**src/rtl/ps2_pkg.sv**
```systemverilog
// Shared types and constants for the PS/2 device-to-host frame receiver.
package ps2_pkg;

    typedef enum logic [1:0] {
        IDLE   = 2'd0,
        DATA   = 2'd1,
        PARITY = 2'd2,
        STOP   = 2'd3
    } ps2_state_t;

    localparam int   PS2_DATA_BITS  = 8;
    localparam int   PS2_FRAME_BITS = 11;
    localparam int   PS2_BIT_CNT_W  = $clog2(PS2_DATA_BITS);
    localparam logic START_LEVEL    = 1'b0;
    localparam logic STOP_LEVEL     = 1'b1;

    // PS/2 uses odd parity: data bits plus parity bit must hold an odd number of ones.
    function automatic logic odd_parity_ok(input logic [PS2_DATA_BITS-1:0] data,
                                           input logic                     parity);
        return ^{data, parity};
    endfunction

endpackage

```
**src/rtl/ps2_input_filter.sv**
```systemverilog
// Two-flop synchronizer plus FILTER_LEN stability filter for one PS/2 pin.
// fall_edge pulses for one cycle in the first cycle the filtered level reads 0.
module ps2_input_filter #(
    parameter int FILTER_LEN = 4
) (
    input  logic clk,
    input  logic rst_n,
    input  logic pin,
    output logic level,
    output logic fall_edge
);

    localparam int             CW       = $clog2(FILTER_LEN);
    localparam logic [CW-1:0]  CNT_LAST = CW'(FILTER_LEN - 1);

    logic          sync1;
    logic          sync2;
    logic [CW-1:0] cnt;

    // Metastability synchronizer; idle bus level is high.
    always_ff @(posedge clk or negedge rst_n) begin
        if (!rst_n) begin
            sync1 <= 1'b1;
            sync2 <= 1'b1;
        end else begin
            sync1 <= pin;
            sync2 <= sync1;
        end
    end

    // Level only follows the pin after FILTER_LEN consecutive differing samples.
    always_ff @(posedge clk or negedge rst_n) begin
        if (!rst_n) begin
            level     <= 1'b1;
            cnt       <= '0;
            fall_edge <= 1'b0;
        end else if (sync2 == level) begin
            cnt       <= '0;
            fall_edge <= 1'b0;
        end else if (cnt == CNT_LAST) begin
            level     <= sync2;
            cnt       <= '0;
            fall_edge <= ~sync2;
        end else begin
            cnt       <= cnt + CW'(1);
            fall_edge <= 1'b0;
        end
    end

endmodule

```
**src/rtl/ps2_frame_receiver.sv**
```systemverilog
// PS/2 device-to-host frame receiver: start, 8 data bits LSB first, odd parity, stop.
// Optional feature macro: PS2_PARITY_CHECK_EN enables parity checking and parity_err.
module ps2_frame_receiver
    import ps2_pkg::*;
#(
    parameter int FILTER_LEN     = 4,
    parameter int TIMEOUT_CYCLES = 50000
) (
    input  logic       clk,
    input  logic       rst_n,
    input  logic       ps2_clk_in,
    input  logic       ps2_data_in,
    output logic [7:0] scan_code,
    output logic       scan_valid,
    output logic       parity_err,
    output logic       frame_err,
    output logic       busy
);

    localparam int            TW   = $clog2(TIMEOUT_CYCLES);
    localparam logic [TW-1:0] TMAX = TW'(TIMEOUT_CYCLES - 1);

    logic                     clk_level_unused;
    logic                     fall_edge;
    logic                     data_level;
    logic                     data_fall_unused;

    ps2_state_t               state, state_nx;
    logic [PS2_BIT_CNT_W-1:0] bit_cnt, bit_cnt_nx;
    logic [PS2_DATA_BITS-1:0] shift_reg, shift_nx;
    logic [TW-1:0]            tcnt, tcnt_nx;
    logic [7:0]               code_nx;
    logic                     valid_nx;
    logic                     perr_nx;
    logic                     ferr_nx;
`ifdef PS2_PARITY_CHECK_EN
    logic                     par_bit, par_nx;
`endif

    ps2_input_filter #(.FILTER_LEN(FILTER_LEN)) u_clk_filter (
        .clk       (clk),
        .rst_n     (rst_n),
        .pin       (ps2_clk_in),
        .level     (clk_level_unused),
        .fall_edge (fall_edge)
    );

    ps2_input_filter #(.FILTER_LEN(FILTER_LEN)) u_data_filter (
        .clk       (clk),
        .rst_n     (rst_n),
        .pin       (ps2_data_in),
        .level     (data_level),
        .fall_edge (data_fall_unused)
    );

    // Next-state, frame evaluation and watchdog; an edge always beats a timeout.
    always_comb begin
        state_nx   = state;
        bit_cnt_nx = bit_cnt;
        shift_nx   = shift_reg;
        tcnt_nx    = tcnt;
        code_nx    = scan_code;
        valid_nx   = 1'b0;
        perr_nx    = 1'b0;
        ferr_nx    = 1'b0;
`ifdef PS2_PARITY_CHECK_EN
        par_nx     = par_bit;
`endif
        if (fall_edge) begin
            tcnt_nx = '0;
            case (state)
                IDLE: begin
                    if (data_level == START_LEVEL) begin
                        state_nx   = DATA;
                        bit_cnt_nx = '0;
                    end else begin
                        state_nx   = IDLE;
                    end
                end
                DATA: begin
                    shift_nx[bit_cnt] = data_level;
                    if (bit_cnt == PS2_BIT_CNT_W'(PS2_DATA_BITS - 1)) begin
                        state_nx = PARITY;
                    end else begin
                        bit_cnt_nx = bit_cnt + PS2_BIT_CNT_W'(1);
                    end
                end
                PARITY: begin
`ifdef PS2_PARITY_CHECK_EN
                    par_nx   = data_level;
`endif
                    state_nx = STOP;
                end
                STOP: begin
                    state_nx = IDLE;
                    if (data_level != STOP_LEVEL) begin
                        ferr_nx = 1'b1;
`ifdef PS2_PARITY_CHECK_EN
                    end else if (!odd_parity_ok(shift_reg, par_bit)) begin
                        perr_nx = 1'b1;
`endif
                    end else begin
                        valid_nx = 1'b1;
                        code_nx  = shift_reg;
                    end
                end
                default: begin
                    state_nx = IDLE;
                end
            endcase
        end else if (state != IDLE) begin
            if (tcnt == TMAX) begin
                state_nx = IDLE;
                tcnt_nx  = '0;
                ferr_nx  = 1'b1;
            end else begin
                tcnt_nx  = tcnt + TW'(1);
            end
        end else begin
            tcnt_nx = '0;
        end
    end

    // State and registered outputs; busy tracks the next state so it drops with the result pulse.
    always_ff @(posedge clk or negedge rst_n) begin
        if (!rst_n) begin
            state      <= IDLE;
            bit_cnt    <= '0;
            shift_reg  <= '0;
            tcnt       <= '0;
            scan_code  <= 8'h00;
            scan_valid <= 1'b0;
            parity_err <= 1'b0;
            frame_err  <= 1'b0;
            busy       <= 1'b0;
`ifdef PS2_PARITY_CHECK_EN
            par_bit    <= 1'b0;
`endif
        end else begin
            state      <= state_nx;
            bit_cnt    <= bit_cnt_nx;
            shift_reg  <= shift_nx;
            tcnt       <= tcnt_nx;
            scan_code  <= code_nx;
            scan_valid <= valid_nx;
            parity_err <= perr_nx;
            frame_err  <= ferr_nx;
            busy       <= (state_nx != IDLE);
`ifdef PS2_PARITY_CHECK_EN
            par_bit    <= par_nx;
`endif
        end
    end

endmodule

```
**config.mk**
```make
export PLATFORM = asap7
export DESIGN_NAME = ps2_frame_receiver
export DESIGN_NICKNAME = d
export VERILOG_FILES = /design/src/rtl/ps2_pkg.sv /design/src/rtl/ps2_input_filter.sv /design/src/rtl/ps2_frame_receiver.sv
export SDC_FILE = /design/constraint.sdc
export NUM_CORES = 1
export LEC_CHECK = 0
export BUFFER_PORTS_ARGS = -buffer_cell BUFx2_ASAP7_75t_R
export CAP_MARGIN = 10
export CORE_MARGIN = 1
export CORE_UTILIZATION = 55
export CORNER = BC
export CTS_CLUSTER_DIAMETER = 15
export DETAILED_ROUTE_END_ITERATION = 16
export GPL_TIMING_DRIVEN = 0
export PLACE_DENSITY = 0.75
export SYNTH_ARGS = -nofsm -noshare
export SYNTH_HDL_FRONTEND = slang
export SYNTH_HIERARCHICAL = 1
export SYNTH_MINIMUM_KEEP_SIZE = 0
export SYNTH_SLANG_ARGS = --single-unit
```
**constraint.sdc**
```tcl
# times in ps, capacitances in fF
create_clock -name clk -period 202 [get_ports clk]
set_clock_uncertainty 5 [all_clocks]
set_input_delay 40.4 -clock clk [delete_from_list [all_inputs] [get_ports clk]]
set_output_delay 40.4 -clock clk [all_outputs]
set_load 2 [all_outputs]
```
==> results of run 1 <==
-- worst max-delay path, cell delays in order (launching register included) --
cell and delay (ps):
DFFASRHQNx1 54, OR4x1 29, BUFx3 19, OR3x2 29
OA21x2 24, BUFx6f 19, AND2x4 16
-- where the power goes --
part	switching (µW)	total [µW]	leakage (µW)	internal, µW
clock	114	199	0.000565	84.6
sequential	52.9	366	0.00530	313
combinational	175	338	0.0155	162
total	342	902	0.0213	560
-- through the flow --
| step | utilization | cell area, µm² | setup WS, ps |
|---|---|---|---|
| finish | 0.656 | 43.6 | 1.72 |
| global route | 0.656 | 43.6 | -0.0277 |
| CTS | 0.652 | 43.4 | 2.02 |
| detailed placement | 0.636 | 42.3 | -0.501 |
| global placement | 0.636 | 42.3 | 0.0181 |
| floorplan | - | 39.5 | 11.2 |
-- metal layers --
metal / part of all wire / vias up / GRT usage
M6: 0 / 0 / 0
M2: 0.41 / 1294 / 0.157
M4: 0.068 / 12 / 0.0212
M3: 0.51 / 88 / 0.134
M1: - / 884 / -
M5: 0.017 / 0 / 0.0175
M7: 0 / - / 0
-- layout make-up --
| type | count | area (µm²) |
|---|---|---|
| tie | 52 | 2.27 |
| clock buffer | 8 | 0.787 |
| inverter | 27 | 1.21 |
| tap | 60 | 1.75 |
| fill | 347 | 22.9 |
| timing repair buffer | 21 | 1.57 |
| multi-input combinational | 145 | 15.7 |
| buffer | 12 | 0.977 |
| sequential | 51 | 19.3 |
-- repair_timing --
item                                   4_1_cts  5_1_grt
hold buffers                                 2        2
endpoints found under the hold margin        2        2
setup buffers                                2        1
setup endpoints to repair                   11        5
gates cloned                                 0        0
-- worst paths after layout --
check                                                  start                               to  slack [ps]
worst max-delay path                       tcnt[2]$_DFF_PN0_               tcnt[10]$_DFF_PN0_           2
worst min-delay path                             ps2_data_in    u_data_filter/sync1$_DFF_PN1_          13
worst max register to register             tcnt[2]$_DFF_PN0_               tcnt[10]$_DFF_PN0_           2
worst min register to register  u_clk_filter/sync1$_DFF_PN1_     u_clk_filter/sync2$_DFF_PN1_          27
max in group asynchronous                              rst_n  u_data_filter/level$_DFFE_PN1P_          96
min in group asynchronous                              rst_n                tcnt[0]$_DFF_PN0_          21
-- cell usage in the layout (no fill, tap or decap), drive strengths merged --
master	n
XOR2	8
OA21	21
OA211	1
OR5	8
AND4	3
INV	27
XNOR2	2
AO21	5
OR3	11
DFFASRHQN	51
BUF	41
NAND2	24
OAI21	10
AOI21	2
OA222	1
NOR2	8
AOI211	1
OA31	1
AO22	1
AND3	11
AO32	1
OR4	7
TIELO	1
AND2	12
TIEHI	51
OR2	7
==> flow_metrics.py, run 1 <==
metrics = {
    "layout": {
        "layout-drive-gt1-share": 0.310,
        "largest_register_ffs": 16,
        "layout.cells.non_filler": 376,
        "syn_to_final_growth_pct": 16.6,
        "diodes": 0,
        "nNetsFinal": 319,
    },
    "sta": {
        "worst_pin_slew_ps": 176,
        "final-hold-violation-count": 0,
        "fin_crit_sh": 0.991,
        "drv_slew": 0,
        "max_freq_mhz": 4990,
        "slew-limit-headroom": 0.451,
        "setup_viol_count_final": 0,
        "fin_setup_tns_ps": 0,
        "finalCriticalPeriod_ps": 200,
        "fin_hold_ws_ps": 13.2,
    },
    "placed_design": {
        "dpl.cell_count": 361,
        "globalplace.congestion": 0.511,
        "port_buffers": 14,
        "dp_hpwl_um": 368,
    },
    "routing": {
        "wl_per_cell_um": 1.40,
        "routed-wl-m4_um": 36,
        "vias": 2278,
        "wl_m3_um": 266,
        "vias_per_cell": 6.06,
        "drc_errors": 0,
        "drtIter0Drc": 41,
        "finalWirelength_um": 526,
        "firstDrtPassIters": 2,
        "wl_m2_um": 214,
        "drtAntennaViolNets": 0,
    },
    "clocking": {
        "clk_path_buf_depth": 2,
        "tritoncts": "done",
        "cts_sinks": 51,
        "cts_resized": 0,
        "h-tree-depth": 2,
        "clock-root-buffer": "BUFx2",
        "clkTransAtPathRegs_ps": 32,
        "clock_latency_ps": 42,
        "cts_buffers": 5,
    },
    "setup_path": {
        "start_kind": "register",
        "critical_path_class": "register to register",
        "required_ps": 237,
        "arrival_ps": 235,
        "crit_fanout": 10,
        "r2r_cells": 6,
        "end_kind": "register",
    },
    "floorplanning": {
        "die_h_um": 10.2,
        "core.rowCount": 30,
        "num_io_pins": 16,
        "die_area_um2": 105,
        "core-area_um2": 66.5,
        "start_util": 0.563,
        "die_w_um": 10.2,
    },
    "pwr": {
        "power.density_nw_per_um2": 20700,
        "leakage_uw": 0.0213,
        "ir_worst_vdd_v": 0.00535,
        "power_uw": 902,
    },
    "global_routing": {
        "grt_util_all_layers": 0.0672,
        "grt_pass1_wl_um": 893,
        "overflow": 0,
        "grt_pass1_vias": 2029,
        "grt_start_max_net_pins": 52,
    },
    "logic_synthesis": {
        "yosysWarnings": 34,
        "syn_avg_cell_area_um2": 0.156,
        "synth_area_um2": 37.4,
        "netlist_instances": 239,
    },
    "run_status": {
        "status": "complete, no violations",
    },
    "min_path": {
        "hold_path_class": "input pin to register",
        "hold_depth": 3,
    },
    "flow_run": {
        "max_cap_violations": 0,
    },
}
Power figures use the tool's default switching activity.
==> inputs of run 2 (changes only) <==
GPL_ROUTABILITY_DRIVEN = 0   (was default)
clock period = 220 ps   (was 202 ps; I/O delays follow)
==> flow_metrics.py, run 2 (synthesis gave the netlist of run 1 again) <==
metrics = {
    "global_routing": {
        "grt_pass1_wl_um": 884,
        "grt_pass1_vias": 2010,
        "grt_util_all_layers": 0.0666,
        "overflow": 0,
        "grt_start_max_net_pins": 52,
    },
    "clocking": {
        "cts_resized": 0,
        "tritoncts": "done",
        "cts_buffers": 5,
        "clk_path_buf_depth": 2,
        "cts_sinks": 51,
        "clkTransAtPathRegs_ps": 31,
        "h-tree-depth": 2,
        "postCtsSetupBuffers": 0,
        "clock-root-buffer": "BUFx2",
        "clock_latency_ps": 42,
    },
    "layout": {
        "final_cell_mix": "DFFASRHQNx1 (51), TIEHIx1 (51), BUFx2 (31)",
        "largest_register_ffs": 16,
        "syn_to_final_growth_pct": 15.5,
        "layout-drive-gt1-share": 0.299,
        "nNetsFinal": 314,
        "diodes": 0,
    },
    "pwr": {
        "power_uw": 819,
        "power.density_nw_per_um2": 19000,
        "leakage_uw": 0.0208,
        "ir_worst_vdd_v": 0.00490,
    },
    "floorplanning": {
        "start_util": 0.563,
        "core.rowCount": 30,
        "num_io_pins": 16,
        "die_h_um": 10.2,
        "core-area_um2": 66.5,
        "die_area_um2": 105,
        "die_w_um": 10.2,
    },
    "sta": {
        "max_freq_mhz": 4780,
        "grt_setup_unrepaired": "false",
        "setup_viol_count_final": 0,
        "drv_slew": 0,
        "fin_setup_tns_ps": 0,
        "fin_crit_sh": 0.950,
        "worst_pin_slew_ps": 172,
        "slew-limit-headroom": 0.463,
        "final-hold-violation-count": 0,
        "finalCriticalPeriod_ps": 209,
    },
    "routing": {
        "finalWirelength_um": 516,
        "drtAntennaViolNets": 0,
        "drc_errors": 0,
        "drtIter0Drc": 42,
        "firstDrtPassIters": 2,
        "vias_per_cell": 6.06,
        "wl_per_cell_um": 1.39,
        "vias": 2247,
    },
    "placed_design": {
        "port_buffers": 14,
        "dp_hpwl_um": 368,
    },
    "setup_path": {
        "arrival_ps": 244,
        "end_kind": "register",
        "critical_path_class": "register to register",
        "required_ps": 255,
        "crit_fanout": 10,
        "start_kind": "register",
    },
    "run_status": {
        "status": "complete, no violations",
    },
    "flow_run": {
        "max_cap_violations": 0,
    },
    "min_path": {
        "hold_path_class": "input pin to register",
    },
}
## run 2: path summary, 6_finish.rpt
kind                                              start                              end  slack, ps  depth (start not counted)
max                                   tcnt[0]$_DFF_PN0_               tcnt[10]$_DFF_PN0_         11                          6
min                                          ps2_clk_in     u_clk_filter/sync1$_DFF_PN1_          5                          2
max reg2reg                           tcnt[0]$_DFF_PN0_               tcnt[10]$_DFF_PN0_         11                          6
min reg2reg                u_clk_filter/sync1$_DFF_PN1_     u_clk_filter/sync2$_DFF_PN1_         27                          1
max in group asynchronous                         rst_n  u_data_filter/level$_DFFE_PN1P_        113                          1
min in group asynchronous                         rst_n                tcnt[0]$_DFF_PN0_         25                          1
## run 2: stage by stage
stage	hold slack [ps]	instances	utilization	area (µm²)	setup slack, ps
finish	4.80	371	0.650	43.2	11.0
global route	1.87	371	0.650	43.2	7.99
CTS	4.24	371	0.650	43.2	12.9
detailed placement	26.6	361	0.636	42.3	17.5
global placement	26.1	361	0.636	42.3	18.0
floorplan	13.2	287	-	39.5	29.2
## run 2: layout make-up
cell class | instances | area, µm²
fillers | 347 | 23.3
flip-flops and latches | 51 | 19.3
multi-input cells | 145 | 15.7
repair buffers | 16 | 1.17
clock buffers | 8 | 0.787
tie cells | 52 | 2.27
inverters | 27 | 1.21
plain buffers | 12 | 0.977
well taps | 60 | 1.75
## run 2: where the power goes
part           switching [µW]  internal, µW
combinational             153           142
clock                     104          77.7
sequential               54.6           288
total                     312           508
## run 2: per-layer routing
metal	routed length, µm	GRT usage	vias up
M1	-	-	874
M2	209	0.155	1277
M7	0	0	-
M5	9	0.0175	0
M4	36	0.0212	12
M3	261	0.132	84
M6	0	0	0
## run 2: critical path: stages, from the launching register on
cell,delay [ps]
DFFASRHQNx1,61
OR4x1,30
BUFx3,19
OR3x2,29
OA21x2,24
BUFx6f,19
AND2x4,16
## run 2: what timing repair did
| action | 4_1_cts | 5_1_grt |
|---|---|---|
| endpoints found under the hold margin | 2 | 0 |
| setup endpoints to repair | 0 | 0 |
| hold buffers | 2 | 0 |
==> inputs of run 3 (changes only) <==
CORE_ASPECT_RATIO = 0.75   (was default)
==> flow_metrics.py, run 3 (synthesis gave the netlist of run 1 again) <==
metrics = {
    "global_routing": {
        "grt_start_max_net_pins": 52,
        "overflow": 0,
        "grt_pass1_vias": 2100,
        "grt_util_all_layers": 0.0659,
        "grt_pass1_wl_um": 939,
    },
    "floorplanning": {
        "num_io_pins": 16,
        "die_h_um": 9.14,
        "core-area_um2": 66.3,
        "die_area_um2": 105,
        "die_w_um": 11.5,
        "core.rowCount": 26,
        "start_util": 0.564,
    },
    "clocking": {
        "postCtsSetupBuffers": 0,
        "tritoncts": "done",
        "cts_sinks": 51,
        "h-tree-depth": 2,
        "clock_latency_ps": 41,
        "clk_path_buf_depth": 2,
        "clkTransAtPathRegs_ps": 29,
        "clock-root-buffer": "BUFx2",
        "cts_buffers": 5,
    },
    "placed_design": {
        "dpl-instance-area_um2": 42.0,
        "dp_hpwl_um": 404,
        "port_buffers": 14,
    },
    "setup_path": {
        "end_kind": "register",
        "required_ps": 255,
        "critical_path_class": "register to register",
        "crit_fanout": 10,
        "start_kind": "register",
        "arrival_ps": 242,
    },
    "routing": {
        "vias_per_cell": 6.37,
        "vias": 2301,
        "routed-wl-m4_um": 49,
        "wl_per_cell_um": 1.52,
        "wl_m2_um": 226,
        "drtIter0Drc": 58,
        "drtAntennaViolNets": 0,
        "top_layer_used": "M5",
        "finalWirelength_um": 548,
        "wl_m3_um": 262,
        "firstDrtPassIters": 2,
        "drc_errors": 0,
    },
    "pwr": {
        "power_frac_comb": 0.383,
        "switching_share": 0.399,
        "p_sw_uw": 309,
        "p_int_uw": 467,
        "power.share.clock": 0.175,
        "power.density_nw_per_um2": 18200,
        "power_uw": 776,
        "leakage_uw": 0.0205,
        "ir_worst_vdd_v": 0.00566,
        "seq_power_share": 0.442,
    },
    "sta": {
        "worst_pin_slew_ps": 173,
        "fin_setup_tns_ps": 0,
        "finalCriticalPeriod_ps": 207,
        "setup_viol_count_final": 0,
        "drv_slew": 0,
        "max_freq_mhz": 4830,
        "slew-limit-headroom": 0.459,
        "fin_crit_sh": 0.941,
        "final-hold-violation-count": 0,
        "grt_setup_unrepaired": "false",
    },
    "layout": {
        "layout-drive-gt1-share": 0.294,
        "nFillCells": 336,
        "diodes": 0,
        "nNetsFinal": 314,
        "largest_register_ffs": 16,
        "syn_to_final_growth_pct": 14.0,
        "final_cell_mix": "DFFASRHQNx1 (51), TIEHIx1 (51), BUFx2 (31)",
        "multi_input_comb_area_um2": 15.7,
        "final_design_area_no_fill_um2": 42.6,
        "register_area_um2": 19.3,
    },
    "flow_run": {
        "max_cap_violations": 0,
    },
    "min_path": {
        "hold_path_class": "input pin to register",
    },
    "run_status": {
        "status": "complete, no violations",
    },
}
-- run 3: changes by cell type in the layout (fill, tap and decap cells not counted) --
cell   previous run  this run
BUFx8             2         0
-- run 3: timing repair --
action | CTS | global route
endpoints found under the hold margin | 2 | 0
hold buffers | 2 | 0
gates resized for setup | 0 | 0
-- run 3: final cells by class --
cell class                      instances  share of cell area
Tap cell                               52              0.0356
Clock buffer                            6              0.0103
Multi-Input combinational cell        145               0.368
Tie cell                               52              0.0534
Sequential cell                        51               0.454
Timing Repair Buffer                   16              0.0274
Inverter                               27              0.0284
Buffer                                 12              0.0229
-- run 3: metal layers --
| layer | track usage | up-vias |
|---|---|---|
| M1 | - | 874 |
| M2 | 0.168 | 1285 |
| M3 | 0.122 | 132 |
| M4 | 0.0196 | 10 |
| M5 | 0.0137 | 0 |
| M6 | 0 | 0 |
| M7 | 0 | - |
-- run 3: worst paths after layout --
path / startpoint / endpoint / slack (ps) / cells after the start
setup / recovery: tcnt[0]$_DFF_PN0_ / tcnt[0]$_DFF_PN0_ / 13 / 6
hold / removal: ps2_clk_in / u_clk_filter/sync1$_DFF_PN1_ / 7 / 2
setup reg to reg: tcnt[0]$_DFF_PN0_ / tcnt[0]$_DFF_PN0_ / 13 / 6
hold reg to reg: u_clk_filter/sync1$_DFF_PN1_ / u_clk_filter/sync2$_DFF_PN1_ / 25 / 1
max in group asynchronous: rst_n / u_clk_filter/sync2$_DFF_PN1_ / 111 / 1
min in group asynchronous: rst_n / tcnt[15]$_DFF_PN0_ / 29 / 1
-- run 3: metrics by stage --
step / hold WS (ps) / instances / setup slack [ps] / util
4_1_cts: 6.03 / 361 / 13.5 / 0.642
3_3_place_gp: 26.2 / 353 / 18.7 / 0.634
5_1_grt: 3.87 / 361 / 7.32 / 0.642
2_1_floorplan: 13.2 / 287 / 29.2 / -
6_report: 6.81 / 361 / 13.0 / 0.642
3_5_place_dp: 27.0 / 353 / 16.0 / 0.634
-- run 3: power by group through the flow --
stage	logic (µW)	clock network, µW	registers (µW)
floorplan	262	0	346
global placement	292	0	349
detailed placement	295	0	352
CTS	297	139	344
global route	311	145	347
finish	297	136	343
-- run 3: critical path: stages, from the launching register on --
cell         delay [ps]
DFFASRHQNx1          61
OR4x1                30
BUFx3                19
OR3x2                29
OA21x2               24
BUFx6f               19
AND2x2               16
